`src/rtl/io_input_sequencer.sv`:
```
// ---------------------------------------------------------------------------
// io_input_sequencer
//
// Operand entry front-end for the memory-mapped IO path. Two enter buttons are
// debounced by identical FSMs; each confirmed press loads the 8-bit switch
// value into operand register A or B and raises that operand's valid flag.
// The CPU polls the flags through a status word, and a read of an operand
// clears its flag. CPU stores to the LED address update a 24-bit LED register.
//
// Optional build macro: IO_BTN_SYNC_EN
//   defined   -> each button passes through a 2-flop synchronizer before its
//                FSM (press-to-capture latency DEBOUNCE_CYCLES+3 edges)
//   undefined -> raw buttons drive the FSMs (latency DEBOUNCE_CYCLES+1 edges)
//
// Ports:
//   clock     in   1  system clock, rising edge
//   rst_n     in   1  asynchronous active-low reset
//   sw_in     in   8  operand switches (not synchronized; must be stable at
//                     the moment a press is confirmed)
//   test_sw   in   3  test-case select switches
//   btn_a     in   1  enter-A button, raw, active-high
//   btn_b     in   1  enter-B button, raw, active-high
//   io_read   in   1  CPU IO load strobe
//   io_write  in   1  CPU IO store strobe
//   addr      in  32  CPU IO address
//   wdata     in  32  CPU store data
//   rdata     out 32  IO read data (combinational, 0 when io_read=0)
//   led_out   out 24  LED register
//   a_valid   out  1  operand A captured and not yet read
//   b_valid   out  1  operand B captured and not yet read
// ---------------------------------------------------------------------------

`ifndef IO_A_ADDR
`define IO_A_ADDR      32'h0000_FF00
`endif
`ifndef IO_B_ADDR
`define IO_B_ADDR      32'h0000_FF04
`endif
`ifndef IO_TEST_ADDR
`define IO_TEST_ADDR   32'h0000_FF08
`endif
`ifndef IO_STATUS_ADDR
`define IO_STATUS_ADDR 32'h0000_FF0C
`endif
`ifndef IO_LED_ADDR
`define IO_LED_ADDR    32'h0000_FF10
`endif

module io_input_sequencer #(
    parameter int DEBOUNCE_CYCLES = 1000000,
    parameter int CNT_W           = 20
) (
    input  logic        clock,
    input  logic        rst_n,
    input  logic [7:0]  sw_in,
    input  logic [2:0]  test_sw,
    input  logic        btn_a,
    input  logic        btn_b,
    input  logic        io_read,
    input  logic        io_write,
    input  logic [31:0] addr,
    input  logic [31:0] wdata,
    output logic [31:0] rdata,
    output logic [23:0] led_out,
    output logic        a_valid,
    output logic        b_valid
);

    typedef enum logic [1:0] {
        S_IDLE,
        S_PRESS_WAIT,
        S_HELD,
        S_REL_WAIT
    } db_state_t;

    localparam logic [CNT_W-1:0] CNT_LAST = CNT_W'(DEBOUNCE_CYCLES - 1);

    logic [1:0] w_btn_raw;
    logic [1:0] w_btn;
    logic [1:0] w_capture;

    assign w_btn_raw = {btn_b, btn_a};

`ifdef IO_BTN_SYNC_EN
    logic [1:0] r_sync1;
    logic [1:0] r_sync2;

    always_ff @(posedge clock or negedge rst_n) begin
        if (!rst_n) begin
            r_sync1 <= 2'b00;
            r_sync2 <= 2'b00;
        end else begin
            r_sync1 <= w_btn_raw;
            r_sync2 <= r_sync1;
        end
    end

    assign w_btn = r_sync2;
`else
    assign w_btn = w_btn_raw;
`endif

    // Index 0 is button A, index 1 is button B.
    for (genvar gi = 0; gi < 2; gi++) begin : g_db
        db_state_t        r_state;
        db_state_t        w_state_next;
        logic [CNT_W-1:0] r_cnt;
        logic [CNT_W-1:0] w_cnt_next;
        logic             w_cap;

        always_ff @(posedge clock or negedge rst_n) begin
            if (!rst_n) begin
                r_state <= S_IDLE;
                r_cnt   <= '0;
            end else begin
                r_state <= w_state_next;
                r_cnt   <= w_cnt_next;
            end
        end

        always_comb begin
            w_state_next = r_state;
            w_cnt_next   = r_cnt;
            w_cap        = 1'b0;
            case (r_state)
                S_IDLE: begin
                    if (w_btn[gi]) w_state_next = S_PRESS_WAIT;
                end
                S_PRESS_WAIT: begin
                    if (!w_btn[gi]) begin
                        w_state_next = S_IDLE;
                    end else if (r_cnt == CNT_LAST) begin
                        // Press confirmed: the capture is a Mealy pulse so the
                        // operand loads on the same edge the FSM enters HELD.
                        w_state_next = S_HELD;
                        w_cap        = 1'b1;
                    end else begin
                        w_cnt_next = r_cnt + 1'b1;
                    end
                end
                S_HELD: begin
                    if (!w_btn[gi]) w_state_next = S_REL_WAIT;
                end
                S_REL_WAIT: begin
                    if (w_btn[gi]) begin
                        w_state_next = S_HELD;
                    end else if (r_cnt == CNT_LAST) begin
                        w_state_next = S_IDLE;
                    end else begin
                        w_cnt_next = r_cnt + 1'b1;
                    end
                end
                default: w_state_next = S_IDLE;
            endcase
            // Every state change restarts the stability count.
            if (w_state_next != r_state) w_cnt_next = '0;
        end

        assign w_capture[gi] = w_cap;
    end

    logic        w_rd_a;
    logic        w_rd_b;
    logic        w_wr_led;
    logic [7:0]  r_a;
    logic [7:0]  r_b;
    logic        r_a_valid;
    logic        r_b_valid;
    logic [23:0] r_led;
    logic        w_unused_wdata;

    assign w_rd_a         = io_read  && (addr == `IO_A_ADDR);
    assign w_rd_b         = io_read  && (addr == `IO_B_ADDR);
    assign w_wr_led       = io_write && (addr == `IO_LED_ADDR);
    assign w_unused_wdata = ^wdata[31:24];

    // A capture takes priority over a same-cycle read clear, so a press that
    // lands on the read edge is never lost.
    always_ff @(posedge clock or negedge rst_n) begin
        if (!rst_n) begin
            r_a       <= 8'h00;
            r_b       <= 8'h00;
            r_a_valid <= 1'b0;
            r_b_valid <= 1'b0;
            r_led     <= 24'h0;
        end else begin
            if (w_capture[0]) begin
                r_a       <= sw_in;
                r_a_valid <= 1'b1;
            end else if (w_rd_a) begin
                r_a_valid <= 1'b0;
            end
            if (w_capture[1]) begin
                r_b       <= sw_in;
                r_b_valid <= 1'b1;
            end else if (w_rd_b) begin
                r_b_valid <= 1'b0;
            end
            if (w_wr_led) r_led <= wdata[23:0];
        end
    end

    always_comb begin
        rdata = 32'h0;
        if (io_read) begin
            case (addr)
                `IO_A_ADDR:      rdata = {24'h0, r_a};
                `IO_B_ADDR:      rdata = {24'h0, r_b};
                `IO_TEST_ADDR:   rdata = {29'h0, test_sw};
                `IO_STATUS_ADDR: rdata = {30'h0, r_b_valid, r_a_valid};
                default:         rdata = 32'h0;
            endcase
        end
    end

    assign led_out = r_led;
    assign a_valid = r_a_valid;
    assign b_valid = r_b_valid;

endmodule

```
`config.mk`:
```
export PLATFORM = asap7
export DESIGN_NAME = io_input_sequencer
export DESIGN_NICKNAME = d
export VERILOG_FILES = /design/src/rtl/io_input_sequencer.sv
export SDC_FILE = /design/constraint.sdc
export NUM_CORES = 1
export LEC_CHECK = 0
export ABC_AREA = 1
export BUFFER_PORTS_ARGS = -buffer_cell BUFx3_ASAP7_75t_R
export CELL_PAD_IN_SITES_DETAIL_PLACEMENT = 1
export CELL_PAD_IN_SITES_GLOBAL_PLACEMENT = 1
export CORE_UTILIZATION = 40
export CORNER = BC
export DETAILED_ROUTE_END_ITERATION = 10
export PLACE_DENSITY = 0.81
export SETUP_SLACK_MARGIN = 10.0
export SYNTH_ARGS = -nofsm -noshare
export SYNTH_HDL_FRONTEND = slang
export SYNTH_SLANG_ARGS = --single-unit
```
`constraint.sdc`:
```
# times in ps, capacitances in fF
create_clock -name clock -period 275 [get_ports clock]
set_input_delay 41.25 -clock clock [delete_from_list [all_inputs] [get_ports clock]]
set_output_delay 41.25 -clock clock [all_outputs]
set_load 1 [all_outputs]
```
==> impl_metrics.tcl, run 1 <==
set metrics [dict create \
    status "finished clean" \
    initial_core_util_pct 40.3 \
    crit_chain "BUFx3, NOR2x1, NAND2x1, NOR2x1, NAND2x2, NOR2x1, NAND3x1, INVx2, NAND2x1, OAI21x1, BUFx3" \
    netlist.area_leader.share_pct 39.4 \
    drt-pass1-iter-count 2 \
    layout_common_cells "BUFx3 (114), INVx1 (92), DFFASRHQNx1 (86), TIEHIx1 (86), NOR2x1 (69)" \
    worstPathRequired_ps 234 \
    die_h_um 16.4 \
    endpoint_kind "primary output" \
    critPathArrivalTime_ps 210 \
    grt_use_total_pct 7.57 \
    core_um2 206 \
    cp_max_fo 8 \
    power_density_mw_per_mm2 7390 \
    design_area_um2 100 \
    wl_m2_um 659 \
    pin_count 139 \
    cts_buffer_depth 2 \
    start_kind "primary input" \
    die-area_um2 269 \
    max-slew-margin-rel_pct 40.6 \
    power_leakage_uw 0.0547 \
    vias 5588 \
    grt_pass1_wl_mm 2.62 \
    die_x_um 16.4 \
    synth_warnings 1 \
    post-place-ws_ps 23.3 \
    overflow 0 \
    dr_wl_m3_um 769 \
    fillers 1420 \
    seq_area_um2 32.6 \
    diodes 0 \
    p_switching_uw 255 \
    slew_violations 0 \
    drive_above_1_share_pct 29.1 \
    layout.nets 883 \
    drt-initial-drc-count 99 \
    fmax_mhz 3980 \
    postCtsSetupBuffers 0 \
    avgSynthCellArea_um2 0.139 \
    clkPwrFrac_pct 40.3 \
    ys_ff_latch 86 \
    cts-root-buf "BUFx4" \
    gp_congestion 0.550 \
    rsz0062_at_grt "false" \
    worst_pin_slew_ps 190 \
    cap_violations 0 \
    finalCoreUtilization_pct 48.7 \
    hp-class "in2reg" \
    clock_latency_ps 50 \
    dr_wl_m4_um 153 \
    final_common_cell "BUFx3" \
    synth_cell_type_count 37 \
    crit_path_frequent_cell "NOR2x1" \
    cts_resized 0 \
    pwr-share-seq_pct 44.0 \
    cts_buffers 9 \
    syn-instance-count 596 \
    setup_viol 0 \
    worst_slack_ps 23.7 \
    ys.flop_type "DFFASRHQNx1" \
    numPortBuffers 106 \
    routedWlPerCell_um 1.80 \
    cts_hold_buf 0 \
    hold_viol_final 0 \
    multiInputGateArea_um2 42.7 \
    period_share_pct 91.4 \
    synthArstFlopShare_pct 100 \
    drc_errors 0 \
    cts_tree "built" \
    yosys-top-cells-area "DFFASRHQNx1 (39%), OAI21x1 (7.3%), NOR2x1 (7.3%)" \
    totalNegativeSetupSlack_ps 0 \
    p_comb_share_pct 15.7 \
    detail-route-antenna-nets 0 \
    swShare_pct 34.5 \
    critPathMaxStageDelay_ps 24 \
    ys_seq_area_share_pct 39.4 \
    clkSlewWorstSetupHoldPaths_ps 20 \
    dpl.hpwl_mm 1.30 \
    htree_num_levels 3 \
    criticalPathCategory "in2out" \
    grt_start_max_net_pins 64 \
    slowest_stage "NAND2x1" \
    grt_pass1_vias 5410 \
    ir_drop_v 0.00246 \
    rows 53 \
    period_needed_ps 251 \
    cts.sinks 86 \
    placed_area_um2 97.8 \
    finClkSkew_ps 3.54 \
    netlist_area_um2 82.8 \
    viasPerCell 6.12 \
    routed_wl_mm 1.64 \
    areaGrowthSynthToFinish_pct 20.8 \
    p_int_uw 484 \
    synth_top_area_cell "DFFASRHQNx1" \
]
## logic make-up after synthesis
family	after synthesis	synth area share [%]
xor gates and xnor gates	11	2.13
AOI/OAI and AO/OA	94	12.9
buffers and inverters	135	8.99
DFF	86	39.4
other	2	0.106
and+or+nand+nor	268	36.5
## sequential cells by signal (all words and copies together) (netlist names)
register and cells:
g_db.r_cnt 40, led_out 24, r_a 8, r_b 8
g_db.r_state 4, a_valid 1, b_valid 1
## per-layer routing
layer | share of wire [%] | vias up | GRT usage (%)
M4 | 9.3 | 59 | 1.96
M6 | 0 | 0 | 0
M1 | - | 2175 | -
M3 | 47 | 238 | 14.3
M2 | 40 | 3116 | 18.4
M5 | 3.6 | 0 | 2.56
M7 | 0 | - | 0
## final cells by class
| type | instances | area share [%] |
|---|---|---|
| Clock buffer | 10 | 1.15 |
| Clock inverter | 6 | 0.525 |
| Inverter | 99 | 4.47 |
| Multi-Input combinational cell | 373 | 42.7 |
| Sequential cell | 86 | 32.6 |
| Tap cell | 106 | 3.09 |
| Tie cell | 110 | 4.81 |
| Timing Repair Buffer | 123 | 10.7 |
## final timing paths
check	startpoint	to	slack [ps]	cells past startpoint
worst max-delay path	addr[30]	rdata[6]	24	11
worst min register to register	led_out[3]$_DFFE_PN0P_	led_out[3]$_DFFE_PN0P_	38	1
worst max register to register	g_db[0].r_state[0]$_DFF_PN0_	g_db[0].r_cnt[6]$_DFFE_PN0P_	41	10
worst min-delay path	sw_in[5]	r_b[5]$_DFFE_PN0P_	4	3
min in group asynchronous	rst_n	led_out[8]$_DFFE_PN0P_	7	2
max in group asynchronous	rst_n	led_out[16]$_DFFE_PN0P_	174	3
## power groups by stage
stage / logic, uW / clock network (uW) / registers, uW
6_report: 116 / 298 / 325
5_1_grt: 123 / 318 / 325
4_1_cts: 114 / 303 / 325
3_5_place_dp: 113 / 0 / 336
3_3_place_gp: 113 / 0 / 336
2_1_floorplan: 72.0 / 0 / 335
## through the flow
step,total power (uW),hold WS [ps],instances
after global routing,767,0.0928,913
final,739,3.75,913
after floorplan,407,24.3,704
after global placement,448,37.8,889
after CTS,742,0.755,905
after detailed placement,449,38.2,889
## cells in the mapped netlist (2+ instances only)
| cell type | instances |
|---|---|
| AND3x2 | 2 |
| AND3x1 | 26 |
| INVx3 | 3 |
| OR2x2 | 3 |
| BUFx3 | 3 |
| OA21x2 | 20 |
| DFFASRHQNx1 | 86 |
| OR5x1 | 4 |
| AOI21x1 | 11 |
| NAND2x2 | 8 |
| AO21x1 | 7 |
| AND3x4 | 9 |
| AND4x1 | 10 |
| INVx2 | 4 |
| NAND2x1 | 52 |
| INVx1 | 92 |
| NOR3x1 | 10 |
| NAND3x2 | 2 |
| AOI211x1 | 3 |
| XNOR2x2 | 3 |
| OAI21x1 | 52 |
| XOR2x2 | 8 |
| AND2x2 | 17 |
| NOR2x1 | 69 |
| BUFx2 | 30 |
| NOR2x2 | 15 |
| NAND3x1 | 37 |
## worst max-delay path: cells and delay by family
family                 cells  cell delay (ps)
AOI/OAI and AO/OA          1               10
buffers and inverters      3               38
and+or+nand+nor            7              117
(Power assumes the default switching activity.)
==> run 2: changes to the inputs <==
--- a/config.mk
+++ b/config.mk
@@ -11,7 +11,9 @@
 export CELL_PAD_IN_SITES_GLOBAL_PLACEMENT = 1
 export CORE_UTILIZATION = 40
 export CORNER = BC
+export CTS_CLUSTER_SIZE = 40
 export DETAILED_ROUTE_END_ITERATION = 10
+export MAX_ROUTING_LAYER = M5
 export PLACE_DENSITY = 0.81
 export SETUP_SLACK_MARGIN = 10.0
 export SYNTH_ARGS = -nofsm -noshare
==> impl_metrics.tcl, run 2 (synthesis gave the netlist of run 1 again) <==
set metrics [dict create \
    p_comb_share_pct 16.3 \
    path_buf_inv 3 \
    whs_ps 2.20 \
    diodes 0 \
    hp-class "in2reg" \
    initial_core_util_pct 40.3 \
    grt_pass1_vias 5406 \
    drt-pass1-iter-count 3 \
    top_usage_layer "M2" \
    pwr-share-seq_pct 44.2 \
    layout_common_cells "BUFx3 (114), INVx1 (92), DFFASRHQNx1 (86), TIEHIx1 (86), NOR2x1 (69)" \
    worst_slack_ps 22.2 \
    dp.cells 889 \
    start_kind "primary input" \
    cts.sinks 86 \
    ir_drop_v 0.00260 \
    cts_tree "built" \
    drc_errors 0 \
    areaGrowthSynthToFinish_pct 21.9 \
    r2r_end "g_db[0].r_cnt[9]$_DFFE_PN0P_" \
    cap_violations 0 \
    drive_above_1_share_pct 29.8 \
    fmax_mhz 3960 \
    routedWlPerCell_um 1.78 \
    layout.nets 891 \
    setup_viol 0 \
    cts_buffer_depth 2 \
    cp-startpoint "addr[22]" \
    rows 53 \
    slowest_stage "NAND2x1" \
    critPathMaxStageDelay_ps 25 \
    numPortBuffers 106 \
    largest-register "g_db.r_cnt" \
    period_share_pct 91.9 \
    hold_viol_final 0 \
    pin_count 139 \
    grt_start_max_net_pins 43 \
    grt_use_total_pct 9.86 \
    grt_pass1_wl_mm 2.64 \
    cts_resized 0 \
    die-area_um2 269 \
    status "finished clean" \
    largest_reg_flops 40 \
    endpoint_kind "primary output" \
    use_m3_pct 14.2 \
    p_int_uw 467 \
    overflow 0 \
    worstPathRequired_ps 234 \
    vias 5536 \
    rr_worst_depth 10 \
    routed_wl_mm 1.64 \
    cts-root-buf "BUFx4" \
    use_m2_pct 18.6 \
    clock_latency_ps 51 \
    worst_path_dominant_cell_family "simple AND/OR/NAND/NOR gates" \
    totalNegativeSetupSlack_ps 0 \
    viasPerCell 6.01 \
    min_delay_path_depth 3 \
    cts_hold_buf 3 \
    drt-initial-drc-count 102 \
    postCtsSetupBuffers 0 \
    cp_max_fo 8 \
    dpl.hpwl_mm 1.28 \
    clkSlewWorstSetupHoldPaths_ps 22 \
    cts_buffers 9 \
    r2r-start "g_db[0].r_state[0]$_DFF_PN0_" \
    max-slew-margin-rel_pct 67.2 \
    gp_congestion 0.618 \
    r2r_setup_slack_ps 41 \
    power_leakage_uw 0.0549 \
    power_density_mw_per_mm2 7270 \
    final_common_cell "BUFx3" \
    period_needed_ps 253 \
    swShare_pct 36.4 \
    core_um2 206 \
    rsz0062_at_grt "false" \
    grt_use_m4_pct 2.26 \
    crit_path_end "rdata[6]" \
    fin_cells 921 \
    finClkSkew_ps 4.90 \
    detail-route-antenna-nets 0 \
    die_x_um 16.4 \
    critPathArrivalTime_ps 212 \
    crit_path_frequent_cell "NOR2x1" \
    critical_path_depth 11 \
    worst_pin_slew_ps 105 \
    criticalPathCategory "in2out" \
    p_switching_uw 267 \
    slew_violations 0 \
    clkPwrFrac_pct 39.5 \
    post-place-ws_ps 21.7 \
    p_total_uw 734 \
    crit_chain "BUFx3, NOR2x1, NAND2x1, NOR2x1, NAND2x2, NOR2x1, NAND3x1, INVx2, NAND2x1, OAI21x1, BUFx3" \
    die_h_um 16.4 \
    htree_num_levels 3 \
]
## run 2: cell types whose count changed in the layout (fill, tap and decap cells not counted), sizes merged
cell and delta:
INV -1, CKINVDC +2, BUF +7
## run 2: layout make-up
class	instances	area, um2
Timing Repair Buffer	131	11.3
Multi-Input combinational cell	373	42.7
Tie cell	110	4.81
Sequential cell	86	32.6
Inverter	99	4.48
Clock buffer	9	0.919
Clock inverter	7	1.09
Tap cell	106	3.09
Fill cell	1418	105
## run 2: how the worst min path moves through the flow
stage	startpoint	to	slack (ps)
after floorplan	rst_n	a_valid$_DFFE_PN0P_	24
after global placement	led_out[2]$_DFFE_PN0P_	led_out[2]$_DFFE_PN0P_	38
after detailed placement	led_out[21]$_DFFE_PN0P_	led_out[21]$_DFFE_PN0P_	38
after CTS	sw_in[0]	r_b[0]$_DFFE_PN0P_	0.6
after global routing	wdata[11]	led_out[11]$_DFFE_PN0P_	0.2
final	sw_in[7]	r_b[7]$_DFFE_PN0P_	2
## run 2: power groups by stage
stage	registers [uW]	clock network (uW)	logic, uW
floorplan	335	0	72.0
global route	325	308	126
global placement	335	0	113
CTS	325	294	115
detailed placement	336	0	114
finish	325	290	119
## run 2: worst register-to-register path, stage delays in order, from the launching register on
cell         delay [ps]
DFFASRHQNx1          58
INVx3                15
NAND2x1              12
NOR2x1               12
NAND2x1              10
NOR2x1                9
AOI21x1              19
NAND2x2              11
NAND2x2              32
INVx2                27
AOI211x1             16
## run 2: stage by stage
step | cell area (um2) | util [%]
after detailed placement | 97.8 | 47.6
final | 101 | 49.1
after global routing | 101 | 49.1
after global placement | 97.8 | 47.6
after floorplan | 87.6 | -
after CTS | 100 | 48.7
## run 2: routing by layer
layer,wire length [um],vias up
M6,0,0
M2,664,3067
M5,52,0
M3,765,223
M1,-,2191
M7,0,-
M4,152,55
==> run 3: changes to the inputs <==
--- a/config.mk
+++ b/config.mk
@@ -9,12 +9,13 @@
 export BUFFER_PORTS_ARGS = -buffer_cell BUFx3_ASAP7_75t_R
 export CELL_PAD_IN_SITES_DETAIL_PLACEMENT = 1
 export CELL_PAD_IN_SITES_GLOBAL_PLACEMENT = 1
+export CORE_MARGIN = 1
 export CORE_UTILIZATION = 40
 export CORNER = BC
 export CTS_CLUSTER_SIZE = 40
 export DETAILED_ROUTE_END_ITERATION = 10
 export MAX_ROUTING_LAYER = M5
-export PLACE_DENSITY = 0.81
+export PLACE_DENSITY = 0.84
 export SETUP_SLACK_MARGIN = 10.0
 export SYNTH_ARGS = -nofsm -noshare
 export SYNTH_HDL_FRONTEND = slang
==> constraint.sdc (replaced) <==
# times in ps, capacitances in fF
create_clock -name clock -period 230 [get_ports clock]
set_input_delay 34.5 -clock clock [delete_from_list [all_inputs] [get_ports clock]]
set_output_delay 34.5 -clock clock [all_outputs]
set_load 2 [all_outputs]
==> impl_metrics.tcl, run 3 (synthesis gave the netlist of run 1 again) <==
set metrics [dict create \
    status "finished clean" \
    seq_area_um2 32.6 \
    die_h_um 16.4 \
    pin_count 139 \
    htree_num_levels 3 \
    hold_viol_final 0 \
    routed_wl_mm 1.76 \
    ir_drop_v 0.00322 \
    cap_violations 0 \
    path_buf_inv 3 \
    fillers 1429 \
    max-slew-margin-rel_pct 73.3 \
    core_um2 206 \
    largest_reg_flops 40 \
    p_int_uw 573 \
    routedWlPerCell_um 1.82 \
    pwr-share-seq_pct 44.2 \
    drt-initial-drc-count 59 \
    numPortBuffers 106 \
    overflow 0 \
    crit_chain "BUFx4f, NOR2x1, NAND2x1, NOR2x1, NAND2x2, NOR2x1, BUFx3, NAND3x1, NAND2x1, NOR2x1, AOI21x1, BUFx3" \
    fin_cells 968 \
    viasPerCell 5.96 \
    worst_path_dominant_cell_family "simple AND/OR/NAND/NOR gates" \
    clkPwrFrac_pct 36.6 \
    p_switching_uw 306 \
    swShare_pct 34.8 \
    drt-pass1-iter-count 4 \
    worstPathRequired_ps 196 \
    diodes 0 \
    p_comb_share_pct 19.2 \
    initial_core_util_pct 40.3 \
    finClkSkew_ps 4.02 \
    largest-register "g_db.r_cnt" \
    worst_pin_slew_ps 85.4 \
    period_needed_ps 218 \
    areaGrowthSynthToFinish_pct 28.1 \
    start_kind "primary input" \
    power_leakage_uw 0.0608 \
    cts.sinks 86 \
    grt_pass1_vias 5772 \
    final_common_cell "BUFx3" \
    setup_viol 0 \
    die-area_um2 269 \
    fmax_mhz 4580 \
    cts_buffer_depth 2 \
    hp-class "in2reg" \
    post-place-ws_ps 6.66 \
    totalNegativeSetupSlack_ps 0 \
    drive_above_1_share_pct 35.5 \
    dp.cells 909 \
    worst_slack_ps 11.8 \
    critPathArrivalTime_ps 184 \
    rows 53 \
    crit_path_frequent_cell "NOR2x1" \
    layout_common_cells "BUFx3 (122), INVx1 (92), DFFASRHQNx1 (86), TIEHIx1 (86), NOR2x1 (62)" \
    grt_use_total_pct 10.3 \
    power_density_mw_per_mm2 8290 \
    clock_latency_ps 50 \
    detail-route-antenna-nets 0 \
    dpl.hpwl_mm 1.33 \
    criticalPathCategory "in2out" \
    critPathMaxStageDelay_ps 19 \
    multiInputGateArea_um2 43.7 \
    grt_start_max_net_pins 60 \
    grt_pass1_wl_mm 2.77 \
    endpoint_kind "primary output" \
    drc_errors 0 \
    clkSlewWorstSetupHoldPaths_ps 21 \
    vias 5770 \
    cts_tree "built" \
    gp_congestion 0.580 \
    slowest_stage "BUFx3" \
    slew_violations 0 \
    cp_max_fo 4 \
    cts_buffers 9 \
    rsz0062_at_grt "true" \
    layout.nets 938 \
    die_x_um 16.4 \
    period_share_pct 94.9 \
    cts-root-buf "BUFx4" \
]
-- run 3: changes by cell type in the layout (fill, tap and decap cells not counted), sizes merged --
cell	before	now
BUF	140	189
CKINVDC	2	0
-- run 3: power by group through the flow --
| stage | logic [uW] | registers (uW) | clock network, uW |
|---|---|---|---|
| final | 169 | 389 | 322 |
| after global routing | 177 | 389 | 344 |
| after CTS | 158 | 389 | 330 |
| after detailed placement | 144 | 401 | 0 |
| after global placement | 143 | 401 | 0 |
| after floorplan | 89.4 | 401 | 0 |
-- run 3: worst paths after layout --
kind	slack (ps)	from	end	depth (start not counted)
min in group asynchronous	9	rst_n	a_valid$_DFFE_PN0P_	3
worst max-delay path	12	addr[20]	rdata[0]	12
worst min register to register	38	led_out[21]$_DFFE_PN0P_	led_out[21]$_DFFE_PN0P_	1
worst min-delay path	7	sw_in[6]	r_b[6]$_DFFE_PN0P_	4
max in group asynchronous	143	rst_n	led_out[18]$_DFFE_PN0P_	4
worst max register to register	15	g_db[1].r_cnt[0]$_DFFE_PN0P_	g_db[1].r_cnt[17]$_DFFE_PN0P_	8
-- run 3: area by class of cell --
class / instances / area share, %
repair buffers: 178 / 15.0
multi-input cells: 373 / 41.2
well taps: 106 / 2.91
tie cells: 110 / 4.53
inverters: 99 / 4.22
clock inverters: 5 / 0.398
flip-flops and latches: 86 / 30.7
clock buffers: 11 / 1.00
-- run 3: worst reg2reg max path, delay by kind of cell (launching register included) --
kind / cells / stage delay (ps)
simple gates: 4 / 67
flops: 1 / 53
compound gates: 2 / 33
xor+xnor: 1 / 29
buf+inv: 1 / 21
-- run 3: timing repair --
| item | CTS | global route |
|---|---|---|
| setup buffers | 0 | 7 |
| endpoints found under the hold margin | 61 | 1 |
| pin swaps | 4 | 8 |
| endpoints found under the setup margin | 7 | 17 |
| resized for setup | 3 | 27 |
| hold buffers | 35 | 1 |
-- run 3: layer usage --
layer,GRT usage (%),wire (um),vias to the layer above
M5,2.19,59,0
M7,-,0,-
M1,-,-,2284
M6,-,0,0
M3,15.8,878,268
M2,18.8,685,3157
M4,2.11,136,61
-- run 3: stage by stage --
step                area [um2]  power [uW]  hold WS (ps)  utilization, %
CTS                        104         877         0.584            50.6
global placement          99.8         544          37.9            48.6
detailed placement        99.8         545          38.2            48.6
global route               106         910          4.95            51.6
floorplan                 87.6         490          17.6               -
finish                     106         879          7.20            51.6
